### src/rtl/mfcc_log_pkg.sv
// Shared definitions for the MFCC log-energy stage.
//   SCALE_20LOG / SCALE_10LOG : dB-per-octave multipliers, Q0.8
//   lut_t / gen_mant_lut      : mantissa log2 table, Q0.8, up to 8 index bits
//   stage_t                   : stage-1 payload (k, m, mode, zero)
package mfcc_log_pkg;

  localparam int SCALE_20LOG = 1541;  // 20*log10(2) * 256
  localparam int SCALE_10LOG = 771;   // 10*log10(2) * 256
  localparam int LUT_DEPTH   = 256;
  localparam int LUT_W       = 9;
  localparam int K_W         = 8;
  localparam int M_W         = 8;

  typedef logic [LUT_DEPTH-1:0][LUT_W-1:0] lut_t;

  typedef struct packed {
    logic [K_W-1:0] k;
    logic [M_W-1:0] m;
    logic           mode;
    logic           zero;
  } stage_t;

  // round(256*log2(1 + m/2^frac_bits)) with integers only: repeated squaring
  // of a Q1.30 value yields 9 fractional bits of log2, then round-half-up.
  function automatic lut_t gen_mant_lut(input int frac_bits);
    lut_t        lut;
    logic [63:0] y;
    int          f;
    lut = '0;
    for (int m = 0; m < (1 << frac_bits); m++) begin
      y = (64'(m) + (64'd1 << frac_bits)) << (30 - frac_bits);
      f = 0;
      for (int b = 0; b < 9; b++) begin
        y = (y * y) >> 30;
        f = f << 1;
        if (y >= (64'd2 << 30)) begin
          f = f | 1;
          y = y >> 1;
        end
      end
      lut[m] = LUT_W'((f + 1) >> 1);
    end
    return lut;
  endfunction

endpackage

### src/rtl/lead_one_detect.sv
// Combinational leading-one detector.
//   i_num  : input word
//   o_idx  : index of highest set bit (0 when i_num == 0)
//   o_zero : i_num == 0
module lead_one_detect #(
  parameter int W = 32
) (
  input  logic [W-1:0]         i_num,
  output logic [$clog2(W)-1:0] o_idx,
  output logic                 o_zero
);

  localparam int IW = $clog2(W);

  // Ascending scan: the last hit is the highest set bit.
  always_comb begin
    o_idx = '0;
    for (int i = 0; i < W; i++)
      if (i_num[i]) o_idx = IW'(i);
  end

  assign o_zero = (i_num == '0);

endmodule

### src/rtl/log_energy_pipe.sv
// Streaming fixed-point energy-to-dB converter, 3-stage pipeline, global stall.
//   clk, rst_n          : clock, async active-low reset
//   valid_i / ready_o   : input handshake; number_i, mode_i sampled on transfer
//   valid_o / ready_i   : output handshake; log_o (Q.OUT_FRAC dB), zero_o
// Stage 1: leading-one detect + mantissa, stage 2: log2 in Q.8,
// stage 3: scale by dB/octave, round half-up, saturate.
module log_energy_pipe
  import mfcc_log_pkg::*;
#(
  parameter int IN_W      = 32,
  parameter int FRAC_BITS = 4,
  parameter int OUT_W     = 10,
  parameter int OUT_FRAC  = 2
) (
  input  logic             clk,
  input  logic             rst_n,
  input  logic             valid_i,
  output logic             ready_o,
  input  logic [IN_W-1:0]  number_i,
  input  logic             mode_i,
  output logic             valid_o,
  input  logic             ready_i,
  output logic [OUT_W-1:0] log_o,
  output logic             zero_o
);

  localparam int   KW     = $clog2(IN_W);
  localparam int   LW     = KW + 8;
  localparam int   STAGES = 3;
  localparam lut_t LUT    = gen_mant_lut(FRAC_BITS);

  logic [STAGES:1]      r_vld_pipe;
  logic                 w_adv;

  logic [KW-1:0]        w_idx;
  logic                 w_zero;
  logic [KW-1:0]        w_shamt;
  logic [IN_W-1:0]      w_norm;
  logic [IN_W+FRAC_BITS-1:0] w_ext;
  logic [FRAC_BITS-1:0] w_m;
  stage_t               w_s1, r_s1;

  logic [LW-1:0]        w_l, r_l;
  logic                 r_mode2, r_zero2;

  logic [39:0]          w_p, w_r;
  logic                 w_sat;
  logic [OUT_W-1:0]     w_log, r_log;
  logic                 r_zero;

  assign w_adv   = !r_vld_pipe[STAGES] || ready_i;
  assign ready_o = w_adv;
  assign valid_o = r_vld_pipe[STAGES];
  assign log_o   = r_log;
  assign zero_o  = r_zero;

  // Stage 1: shift the leading one to the MSB, then take the bits below it;
  // the zero tail appended on the right covers k < FRAC_BITS.
  lead_one_detect #(.W(IN_W)) u_lod (
    .i_num  (number_i),
    .o_idx  (w_idx),
    .o_zero (w_zero)
  );

  assign w_shamt = KW'(IN_W - 1) - w_idx;
  assign w_norm  = number_i << w_shamt;
  assign w_ext   = {w_norm, {FRAC_BITS{1'b0}}};
  assign w_m     = FRAC_BITS'(w_ext >> (IN_W - 1));
  assign w_s1    = '{k: K_W'(w_idx), m: M_W'(w_m), mode: mode_i, zero: w_zero};

  // Stage 2: integer part k in the upper bits, table fraction below.
  assign w_l = LW'({r_s1.k, 8'd0}) + LW'(LUT[r_s1.m]);

  // Stage 3: Q.8 * Q0.8 = Q.16, rounded down to OUT_FRAC bits.
  assign w_p   = 40'(r_l) * 40'(r_mode2 ? SCALE_10LOG : SCALE_20LOG);
  assign w_r   = (w_p + (40'd1 << (15 - OUT_FRAC))) >> (16 - OUT_FRAC);
  assign w_sat = w_r > 40'((64'd1 << OUT_W) - 1);
  assign w_log = r_zero2 ? '0 : (w_sat ? '1 : OUT_W'(w_r));

  always_ff @(posedge clk or negedge rst_n) begin
    if (!rst_n) begin
      r_vld_pipe <= '0;
      r_s1       <= '0;
      r_l        <= '0;
      r_mode2    <= 1'b0;
      r_zero2    <= 1'b0;
      r_log      <= '0;
      r_zero     <= 1'b0;
    end else if (w_adv) begin
      r_vld_pipe <= {r_vld_pipe[STAGES-1:1], valid_i};
      r_s1       <= w_s1;
      r_l        <= w_l;
      r_mode2    <= r_s1.mode;
      r_zero2    <= r_s1.zero;
      r_log      <= w_log;
      r_zero     <= r_zero2;
    end
  end

endmodule
### config.mk
export PLATFORM = asap7
export DESIGN_NAME = log_energy_pipe
export DESIGN_NICKNAME = d
export VERILOG_FILES = /design/src/rtl/mfcc_log_pkg.sv /design/src/rtl/lead_one_detect.sv /design/src/rtl/log_energy_pipe.sv
export SDC_FILE = /design/constraint.sdc
export NUM_CORES = 1
export LEC_CHECK = 0
export BUFFER_PORTS_ARGS = -buffer_cell BUFx2_ASAP7_75t_R
export CAP_MARGIN = 20
export CORE_UTILIZATION = 60
export CORNER = TC
export CTS_CLUSTER_SIZE = 12
export DETAILED_ROUTE_END_ITERATION = 8
export PLACE_DENSITY = 0.86
export SYNTH_ARGS = -nofsm -noshare
export SYNTH_HDL_FRONTEND = slang
export SYNTH_SLANG_ARGS = --single-unit
### constraint.sdc
# times in ps, capacitances in fF
create_clock -name clk -period 1645 [get_ports clk]
set_clock_uncertainty 20 [all_clocks]
set_input_delay 164.5 -clock clk [delete_from_list [all_inputs] [get_ports clk]]
set_output_delay 164.5 -clock clk [all_outputs]
set_load 0.5 [all_outputs]
==> results of run 1 <==
sequential cells by signal (all words and copies together) (netlist names):
| register | flops |
|---|---|
| zero_o | 1 |
| log_o | 10 |
| r_zero2 | 1 |
| r_mode2 | 1 |
| r_l | 13 |
| r_s1 | 11 |
| r_vld_pipe | 3 |
kinds of logic after synthesis:
| family | count (synthesis) |
|---|---|
| compound gates | 253 |
| xor+xnor | 52 |
| fa+ha+maj | 24 |
| buf+inv | 117 |
| flops | 40 |
| other cells | 1 |
| simple gates | 256 |
stage by stage:
step	worst slack, ps	utilization	power (mW)	std cells
6_report	759.9	0.6380	0.4929	872
5_1_grt	732.8	0.6380	0.5106	872
4_1_cts	764.5	0.6380	0.4923	872
3_5_place_dp	766.8	0.6325	0.4751	864
3_3_place_gp	798.6	0.6325	0.4652	864
2_1_floorplan	742.9	-	0.4433	782
cells in the final DEF (no fill, tap or decap), drive strengths merged, types with 10 or more instances in the layout:
| cell | netlist | final |
|---|---|---|
| AOI21 | 16 | 16 |
| NOR2 | 42 | 42 |
| OR3 | 48 | 48 |
| OA21 | 52 | 52 |
| XNOR2 | 34 | 34 |
| INV | 59 | 62 |
| FA | 18 | 18 |
| OR2 | 22 | 22 |
| OA211 | 22 | 22 |
| OAI21 | 12 | 12 |
| XOR2 | 18 | 18 |
| AO21 | 96 | 96 |
| TIEHI | 1 | 40 |
| AND3 | 49 | 49 |
| AO221 | 12 | 12 |
| AND2 | 40 | 40 |
| BUF | 58 | 57 |
| OR4 | 14 | 14 |
| DFFASRHQN | 40 | 40 |
| NAND2 | 35 | 35 |
| AO22 | 10 | 10 |
worst min path at each step:
stage,cells after the start,startpoint,slack [ps],end
2_1_floorplan,1,r_vld_pipe[2],33,r_vld_pipe[3]
6_report,1,r_vld_pipe[2],30,r_vld_pipe[3]
5_1_grt,1,r_vld_pipe[2],34,r_vld_pipe[3]
3_3_place_gp,1,r_vld_pipe[2],35,r_vld_pipe[3]
4_1_cts,1,r_vld_pipe[2],31,r_vld_pipe[3]
3_5_place_dp,1,r_vld_pipe[2],36,r_vld_pipe[3]
layout make-up:
type                       instances  area, um2  share of cell area
multi-input combinational        585      63.74              0.7047
tap                               88      2.566             0.02837
timing repair buffer              52      3.835             0.04239
sequential                        40      15.16              0.1676
tie                               40      1.750             0.01934
inverter                          59      2.610             0.02885
clock inverter                     3     0.2770            0.003063
clock buffer                       5     0.5103            0.005642
report_power, final:
group | internal, mW | switching [mW]
clock | 0.00650 | 0.0107
combinational | 0.226 | 0.188
sequential | 0.0416 | 0.0210
total | 0.274 | 0.219
per-layer routing:
layer,track usage,part of all wire,up-vias
M3,0.2342,0.54,542
M6,0,0,0
M5,0.01493,0.020,0
M1,-,-,2610
M2,0.2361,0.32,3671
M7,0,0,-
M4,0.02288,0.11,51
==> results_dict.tcl, run 1 <==
set metrics [dict create \
    fmax_mhz 1130 \
    synth_comb_area_leader "compound AO/OA/AOI/OAI gates" \
    ys_warn_count 1 \
    die_y_um 13.98 \
    antenna_cells 0 \
    cp_max_fo 14 \
    yosysMostFrequentCell "AO21x1" \
    rsz0062_at_grt "false" \
    routed-wl-m4_um 194 \
    final_nets 838 \
    wl_per_cell_um 1.960 \
    grt_pass1_vias 6227 \
    htree_levels 2 \
    maxCapViolations 0 \
    r2r_cells 19 \
    critPathKind "flop to flop" \
    areaGrowthSynthToFinish_pct 5.063 \
    reg2reg_slack_ps 760 \
    portBuffers 49 \
    fp.dieW_um 13.98 \
    min_path_type "flop to flop" \
    startpoint_type "flop" \
    place.gp.congestion 0.5872 \
    clockBufferDepth 2 \
    drt-total-wl_mm 1.709 \
    dp_hpwl_mm 1.330 \
    cts_tree "built" \
    timing.final.crit_period_ps 885.1 \
    worstPathRequired_ps 1668 \
    clock_sinks 40 \
    cp-endpoint "log_o[8]" \
    via_per_inst 7.883 \
    synth-simple-area-share 0.2659 \
    synth_xor_area_frac 0.09738 \
    ios 50 \
    slew_viol_final 0 \
    synthFlopType "DFFASRHQNx1" \
    cp-end-kind "flop" \
    period_share 0.5380 \
    yosysSeqAreaShare 0.1761 \
    postCtsResizedCells 0 \
    fillers 730 \
    hold_ws_ps 30.02 \
    max-slew-margin-rel 0.3375 \
    synth_area_per_cell_um2 0.1159 \
    powerDensity_mw_per_mm2 5449 \
    ant_nets 0 \
    netlist_top_cells_area "DFFASRHQNx1, AO21x1, OA21x2" \
    crit_chain "INVx1 > NAND2x1 > XNOR2x2 > FAx1 > XNOR2x2 > FAx1 > FAx1 > OR2x2 > MAJx2 > INVx1 > MAJx2 > AO21x2 > OA21x2 > AND2x2 > OA21x2 > OA21x2 > AOI21x1 > XNOR2x1 > AO31x2" \
    drc 0 \
    post-cts-setup-buffers 0 \
    drt-initial-drc-count 165 \
    critPathArrivalTime_ps 908 \
    cp.buffers_inverters 2 \
    postSynthCellCount 743 \
    outcome "finished, final reports clean" \
    cts_buffers 5 \
    hold_viol_final 0 \
    cp_slowest_cell "FAx1" \
    clk_pin_slew_worst_paths_ps 28 \
    synth-compound-area-share 0.3253 \
    tightest_slew_ps 212.0 \
    initial_core_util 0.6073 \
    timing.rr.end "log_o[8]" \
    rows 44 \
    finish.instance_area_um2 90.45 \
    dr.pass1.iters 4 \
    yosysTopAreaCellShare 0.1761 \
    m3_length_um 925 \
    vdd_drop_max_v 0.003450 \
    clock_latency_ps 59 \
    place_area_um2 89.67 \
    core_area_um2 141.8 \
    synth.distinct_cells 44 \
    hold_buffers 0 \
    syn_area_um2 86.10 \
    grt_pass1_wl_mm 2.816 \
    drive_gt1_frac 0.3431 \
    power_leakage_nw 65.65 \
    cts_root_buf "BUFx4" \
    ys_ff_latch 40 \
    critPathMaxStageDelay_ps 117 \
    grt_max_degree 50 \
    async_flop_share 1.000 \
    startpoint "r_l[3]" \
    track_usage 0.1060 \
    synth_fa_ha_area_frac 0.05182 \
    finalSetupTns_ps 0 \
    path_delay_family "adder cells" \
    overflow 0 \
    m2_length_um 554 \
    setup_viol 0 \
    die-area_um2 195.4 \
    synth_common_cells "AO21x1, INVx1, OA21x2" \
    vias 6874 \
    path_depth 19 \
    yosys.area.top_type "DFFASRHQNx1" \
    rr_startpoint "r_l[3]" \
]
Power figures use the tool's default switching activity.
==> inputs of run 2 (changes only) <==
Settings changed: ABC_AREA set to 1.
Clock period 1645 ps to 920 ps, I/O delays scaled along.
==> run 2 against run 1 <==
Setup slack worse by 590 ps. Global-route usage fell by 0.21 points. Die area is 2.5% higher. First-iteration DRC count shrank 24%. Via count fell by 4.8%. Final area rose by 4.7%. Sequential share of layout area fell by 0.75 points. Synthesized cell count up 5.1%. Critical path type unchanged.
==> results_dict.tcl, run 2 <==
set metrics [dict create \
    fmax_mhz 1331 \
    m2_length_um 568 \
    fin_util 0.6588 \
    dp_hpwl_mm 1.337 \
    mostFrequentLayoutCell "INVx1" \
    grt_pass1_wl_mm 2.735 \
    tightest_slew_ps 233.6 \
    yosysSeqAreaShare 0.1711 \
    drt-total-wl_mm 1.631 \
    crit_top_cell "FAx1" \
    cts_root_buf "BUFx4" \
    via_per_inst 7.024 \
    fp.dieW_um 14.15 \
    critPathMaxStageDelay_ps 91 \
    clock_latency_ps 58 \
    yosysTopAreaCellShare 0.1711 \
    yosys.area.top_type "DFFASRHQNx1" \
    min_path_type "input port to flop" \
    antenna_cells 0 \
    clock_sinks 40 \
    cp-end-kind "flop" \
    clockBufferDepth 2 \
    outcome "finished, final reports clean" \
    ys_ff_latch 40 \
    maxCapViolations 0 \
    cts_tree "built" \
    wl_per_cell_um 1.750 \
    post-cts-setup-buffers 0 \
    track_usage 0.1038 \
    dr.pass1.iters 4 \
    top_register "r_l" \
    netlist_top_cells_area "DFFASRHQNx1, AOI21x1, NAND2x1" \
    async_flop_share 1.000 \
    core_area_um2 143.7 \
    ys_warn_count 1 \
    path_delay_family "adder cells" \
    yosysMostFrequentCell "INVx1" \
    die_y_um 14.15 \
    synth.distinct_cells 43 \
    rows 44 \
    ant_nets 0 \
    m3_length_um 898 \
    final_nets 898 \
    cts_buffers 5 \
    synth_common_cells "INVx1, NAND2x1, NOR2x1" \
    initial_core_util 0.6168 \
    finalSetupTns_ps 0 \
    startpoint_type "flop" \
    grt_pass1_vias 6189 \
    portBuffers 49 \
    drc 0 \
    clk_pin_slew_worst_paths_ps 24 \
    die-area_um2 200.3 \
    cp_slowest_cell "DFFASRHQNx1" \
    slew_viol_final 0 \
    postCtsResizedCells 0 \
    worstPathRequired_ps 938 \
    max-slew-margin-rel 0.2700 \
    setup_viol 0 \
    fillers 777 \
    ios 50 \
    cp_max_fo 17 \
    htree_levels 2 \
    critPathArrivalTime_ps 769 \
    overflow 0 \
    drive_gt1_frac 0.2310 \
    critPathKind "flop to flop" \
    syn_area_um2 88.63 \
    areaGrowthSynthToFinish_pct 6.810 \
    timing.final.crit_period_ps 751.5 \
    grt_max_degree 41 \
    final_cell_mix "INVx1, NAND2x1, NOR2x1" \
    period_share 0.8169 \
    postSynthCellCount 781 \
    drt-initial-drc-count 125 \
    hold_buffers 0 \
    vias 6546 \
    rsz0062_at_grt "false" \
    routed-wl-m4_um 133 \
    synthFlopType "DFFASRHQNx1" \
    place.gp.congestion 0.5787 \
    crit_chain "BUFx3 > NOR2x1 > AO21x1 > AND2x2 > XOR2x2 > FAx1 > FAx1 > FAx1 > AND2x2 > OR4x1 > OAI21x1 > AO21x2 > AOI21x1 > INVx2 > AOI21x1 > OA21x2 > OAI22x1" \
    largest_reg_flops 13 \
    hold_viol_final 0 \
    synth_area_per_cell_um2 0.1135 \
    cp.buffers_inverters 2 \
]
[run 2: cells by family (layout without fill, tap and decap cells)]
kind of cell,after synthesis,after routing,share of synthesized area
buffers and inverters,158,182,0.09689
AND/OR/NAND/NOR,274,274,0.2973
other,1,40,0.0004935
XOR/XNOR,52,52,0.09475
adder cells (fa/ha/maj),18,18,0.04145
flip-flops,40,40,0.1711
AO/OA/AOI/OAI,238,238,0.2981
[run 2: metal layers]
metal	global-route usage	share of wire
M2	0.2252	0.35
M3	0.2371	0.55
M4	0.01692	0.082
M5	0.01871	0.018
M6	0	0
M7	0	0
[run 2: layout make-up]
cell class | instances | area, um2 | share of cell area
repair buffers | 53 | 3.922 | 0.04143
clock buffers | 7 | 0.7873 | 0.008317
tie cells | 40 | 1.750 | 0.01848
clock inverters | 1 | 0.07290 | 0.0007701
flip-flops and latches | 40 | 15.16 | 0.1602
multi-input cells | 582 | 64.84 | 0.6849
well taps | 88 | 2.566 | 0.02711
inverters | 121 | 5.570 | 0.05883
[run 2: path summary, 6_finish.rpt]
check                         start            end  slack [ps]  depth (start not counted)
min in group asynchronous     rst_n  r_vld_pipe[1]          40                          1
max reg2reg                 r_mode2       log_o[9]         168                         17
min                          mode_i        r_s1[1]          33                          2
max                         r_mode2       log_o[9]         168                         17
max in group asynchronous     rst_n       log_o[0]         795                          1
min reg2reg                log_o[5]       log_o[5]          38                          1
[run 2: stage by stage]
stage / instances / cell area, um2 / hold slack (ps) / setup WS (ps)
floorplan: 820 / 90.34 / 35.77 / 243.4
global placement: 924 / 93.81 / 37.30 / 191.1
detailed placement: 924 / 93.81 / 37.80 / 172.3
CTS: 932 / 94.67 / 31.53 / 168.6
global route: 932 / 94.67 / 29.20 / 143.9
finish: 932 / 94.67 / 32.53 / 168.5
Power of run 2 is not shown: default switching activity piles up to over one toggle a cycle in this logic, so the estimate is an artifact.
==> inputs of run 3 (changes only) <==
Settings changed: CORE_UTILIZATION 60 to 56, PLACE_DENSITY 0.86 to 0.85.
Clock period 920 ps to 618 ps, I/O delays scaled along.
==> run 3 against run 2 <==
The run now ends with setup timing unresolved. Final cell count increased by 6.4%. Sequential cell count unchanged. Setup slack got worse by 190 ps. Global-route usage decreased by 0.26 points. Register-to-register slack got worse by 190 ps.
==> results_dict.tcl, run 3 (same netlist as run 2, synthesis figures left out) <==
set metrics [dict create \
    clk_pin_slew_worst_paths_ps 26 \
    area.sequential_um2 15.16 \
    reg2reg_slack_ps -18 \
    clockBufferDepth 2 \
    hold_viol_final 0 \
    timing.rr.end "log_o[9]" \
    rsz0062_at_grt "true" \
    die_y_um 14.58 \
    violations "setup timing" \
    r2r_cells 18 \
    final_nets 954 \
    cts_buffers 5 \
    wl_per_cell_um 1.703 \
    cp-endpoint "log_o[9]" \
    worstPathRequired_ps 636 \
    setup_viol 7 \
    drc 0 \
    dp_hpwl_mm 1.421 \
    cts_tree "built" \
    areaGrowthSynthToFinish_pct 13.28 \
    finalSetupTns_ps -81.07 \
    die-area_um2 212.6 \
    tightest_slew_ps 184.3 \
    rows 46 \
    critPathArrivalTime_ps 654 \
    cp_max_fo 5 \
    grt_max_degree 41 \
    rr_startpoint "r_mode2" \
    portBuffers 49 \
    grt_pass1_wl_mm 2.877 \
    grt_pass1_vias 6540 \
    period_share 1.030 \
    startpoint "r_mode2" \
    fin_ws_ps -18.25 \
    dpl_worst_slack_ps -27.40 \
    initial_core_util 0.5696 \
    timing.final.crit_period_ps 636.3 \
    antenna_cells 0 \
    min_path_type "input port to async pin" \
    fillers 845 \
    clock_sinks 40 \
    overflow 0 \
    fp.dieW_um 14.58 \
    core_area_um2 155.6 \
    final_cell_mix "INVx1, NAND2x1, AOI21x1" \
    via_per_inst 6.739 \
    finish.instance_area_um2 100.4 \
    largest_reg_flops 13 \
    fmax_mhz 1572 \
    ant_nets 0 \
    outcome "finished with violations" \
    drive_gt1_frac 0.2867 \
    htree_levels 2 \
    clock_latency_ps 57 \
    ios 50 \
    top_register "r_l" \
    multi_input_area_um2 65.14 \
    cts_root_buf "BUFx4" \
    cp-end-kind "flop" \
    dr.pass1.iters 4 \
    place.gp.congestion 0.5511 \
    critPathKind "flop to flop" \
    track_usage 0.1012 \
    startpoint_type "flop" \
    drt-total-wl_mm 1.689 \
    fin_util 0.6452 \
    max-slew-margin-rel 0.4242 \
    place_area_um2 98.65 \
    drt-initial-drc-count 121 \
    mostFrequentLayoutCell "INVx1" \
    vias 6685 \
    slew_viol_final 0 \
    maxCapViolations 0 \
]
run 3: per-layer routing:
| layer | routed length [um] | GRT usage |
|---|---|---|
| M7 | 0 | 0 |
| M6 | 0 | 0 |
| M5 | 33 | 0.01793 |
| M4 | 131 | 0.01215 |
| M3 | 951 | 0.2349 |
| M2 | 572 | 0.2193 |
run 3: repair_timing:
item | CTS | global route
setup buffers | 3 | 3
hold buffers | 0 | 2
endpoints found under the hold margin | 0 | 2
endpoints found under the setup margin | 9 | 10
gates resized for setup | 3 | 3
pin swaps | 17 | 11
run 3: through the flow:
step	instances	hold slack (ps)
after floorplan	820	20.64
after global placement	978	37.97
after detailed placement	978	38.05
after CTS	989	0.4414
after global routing	992	15.72
final	992	10.85
run 3: worst max-delay path, stage by stage, from the launching register on:
cell and delay (ps):
DFFASRHQNx1 63, BUFx6f 30, INVx11 11, NOR2x2 12
NOR2x2 15, XOR2x2 31, XOR2x2 37, FAx1 60
FAx1 71, FAx1 70, AND2x2 34, OR4x1 36
OAI21x1 18, AO21x2 25, AOI21x1 11, INVx2 14
AOI21x1 16, OA21x2 28, OAI22x1 12
run 3: final cells by class:
type / instances / share of cell area
Clock buffer: 6 / 0.007116
Tap cell: 92 / 0.02672
Clock inverter: 2 / 0.001597
Inverter: 121 / 0.05562
Sequential cell: 40 / 0.1510
Multi-Input combinational cell: 582 / 0.6489
Tie cell: 40 / 0.01743
Timing Repair Buffer: 109 / 0.09164
run 3: worst min path at each step:
stage                  start             to  slack [ps]  depth (start not counted)
floorplan              rst_n       log_o[0]          21                          0
global route           rst_n  r_vld_pipe[2]          16                          1
detailed placement  log_o[5]       log_o[5]          38                          1
finish                 rst_n  r_vld_pipe[2]          11                          1
global placement    log_o[4]       log_o[4]          38                          1
CTS                   mode_i        r_s1[1]         0.4                          2
Power of run 3 is left out for the same reason.
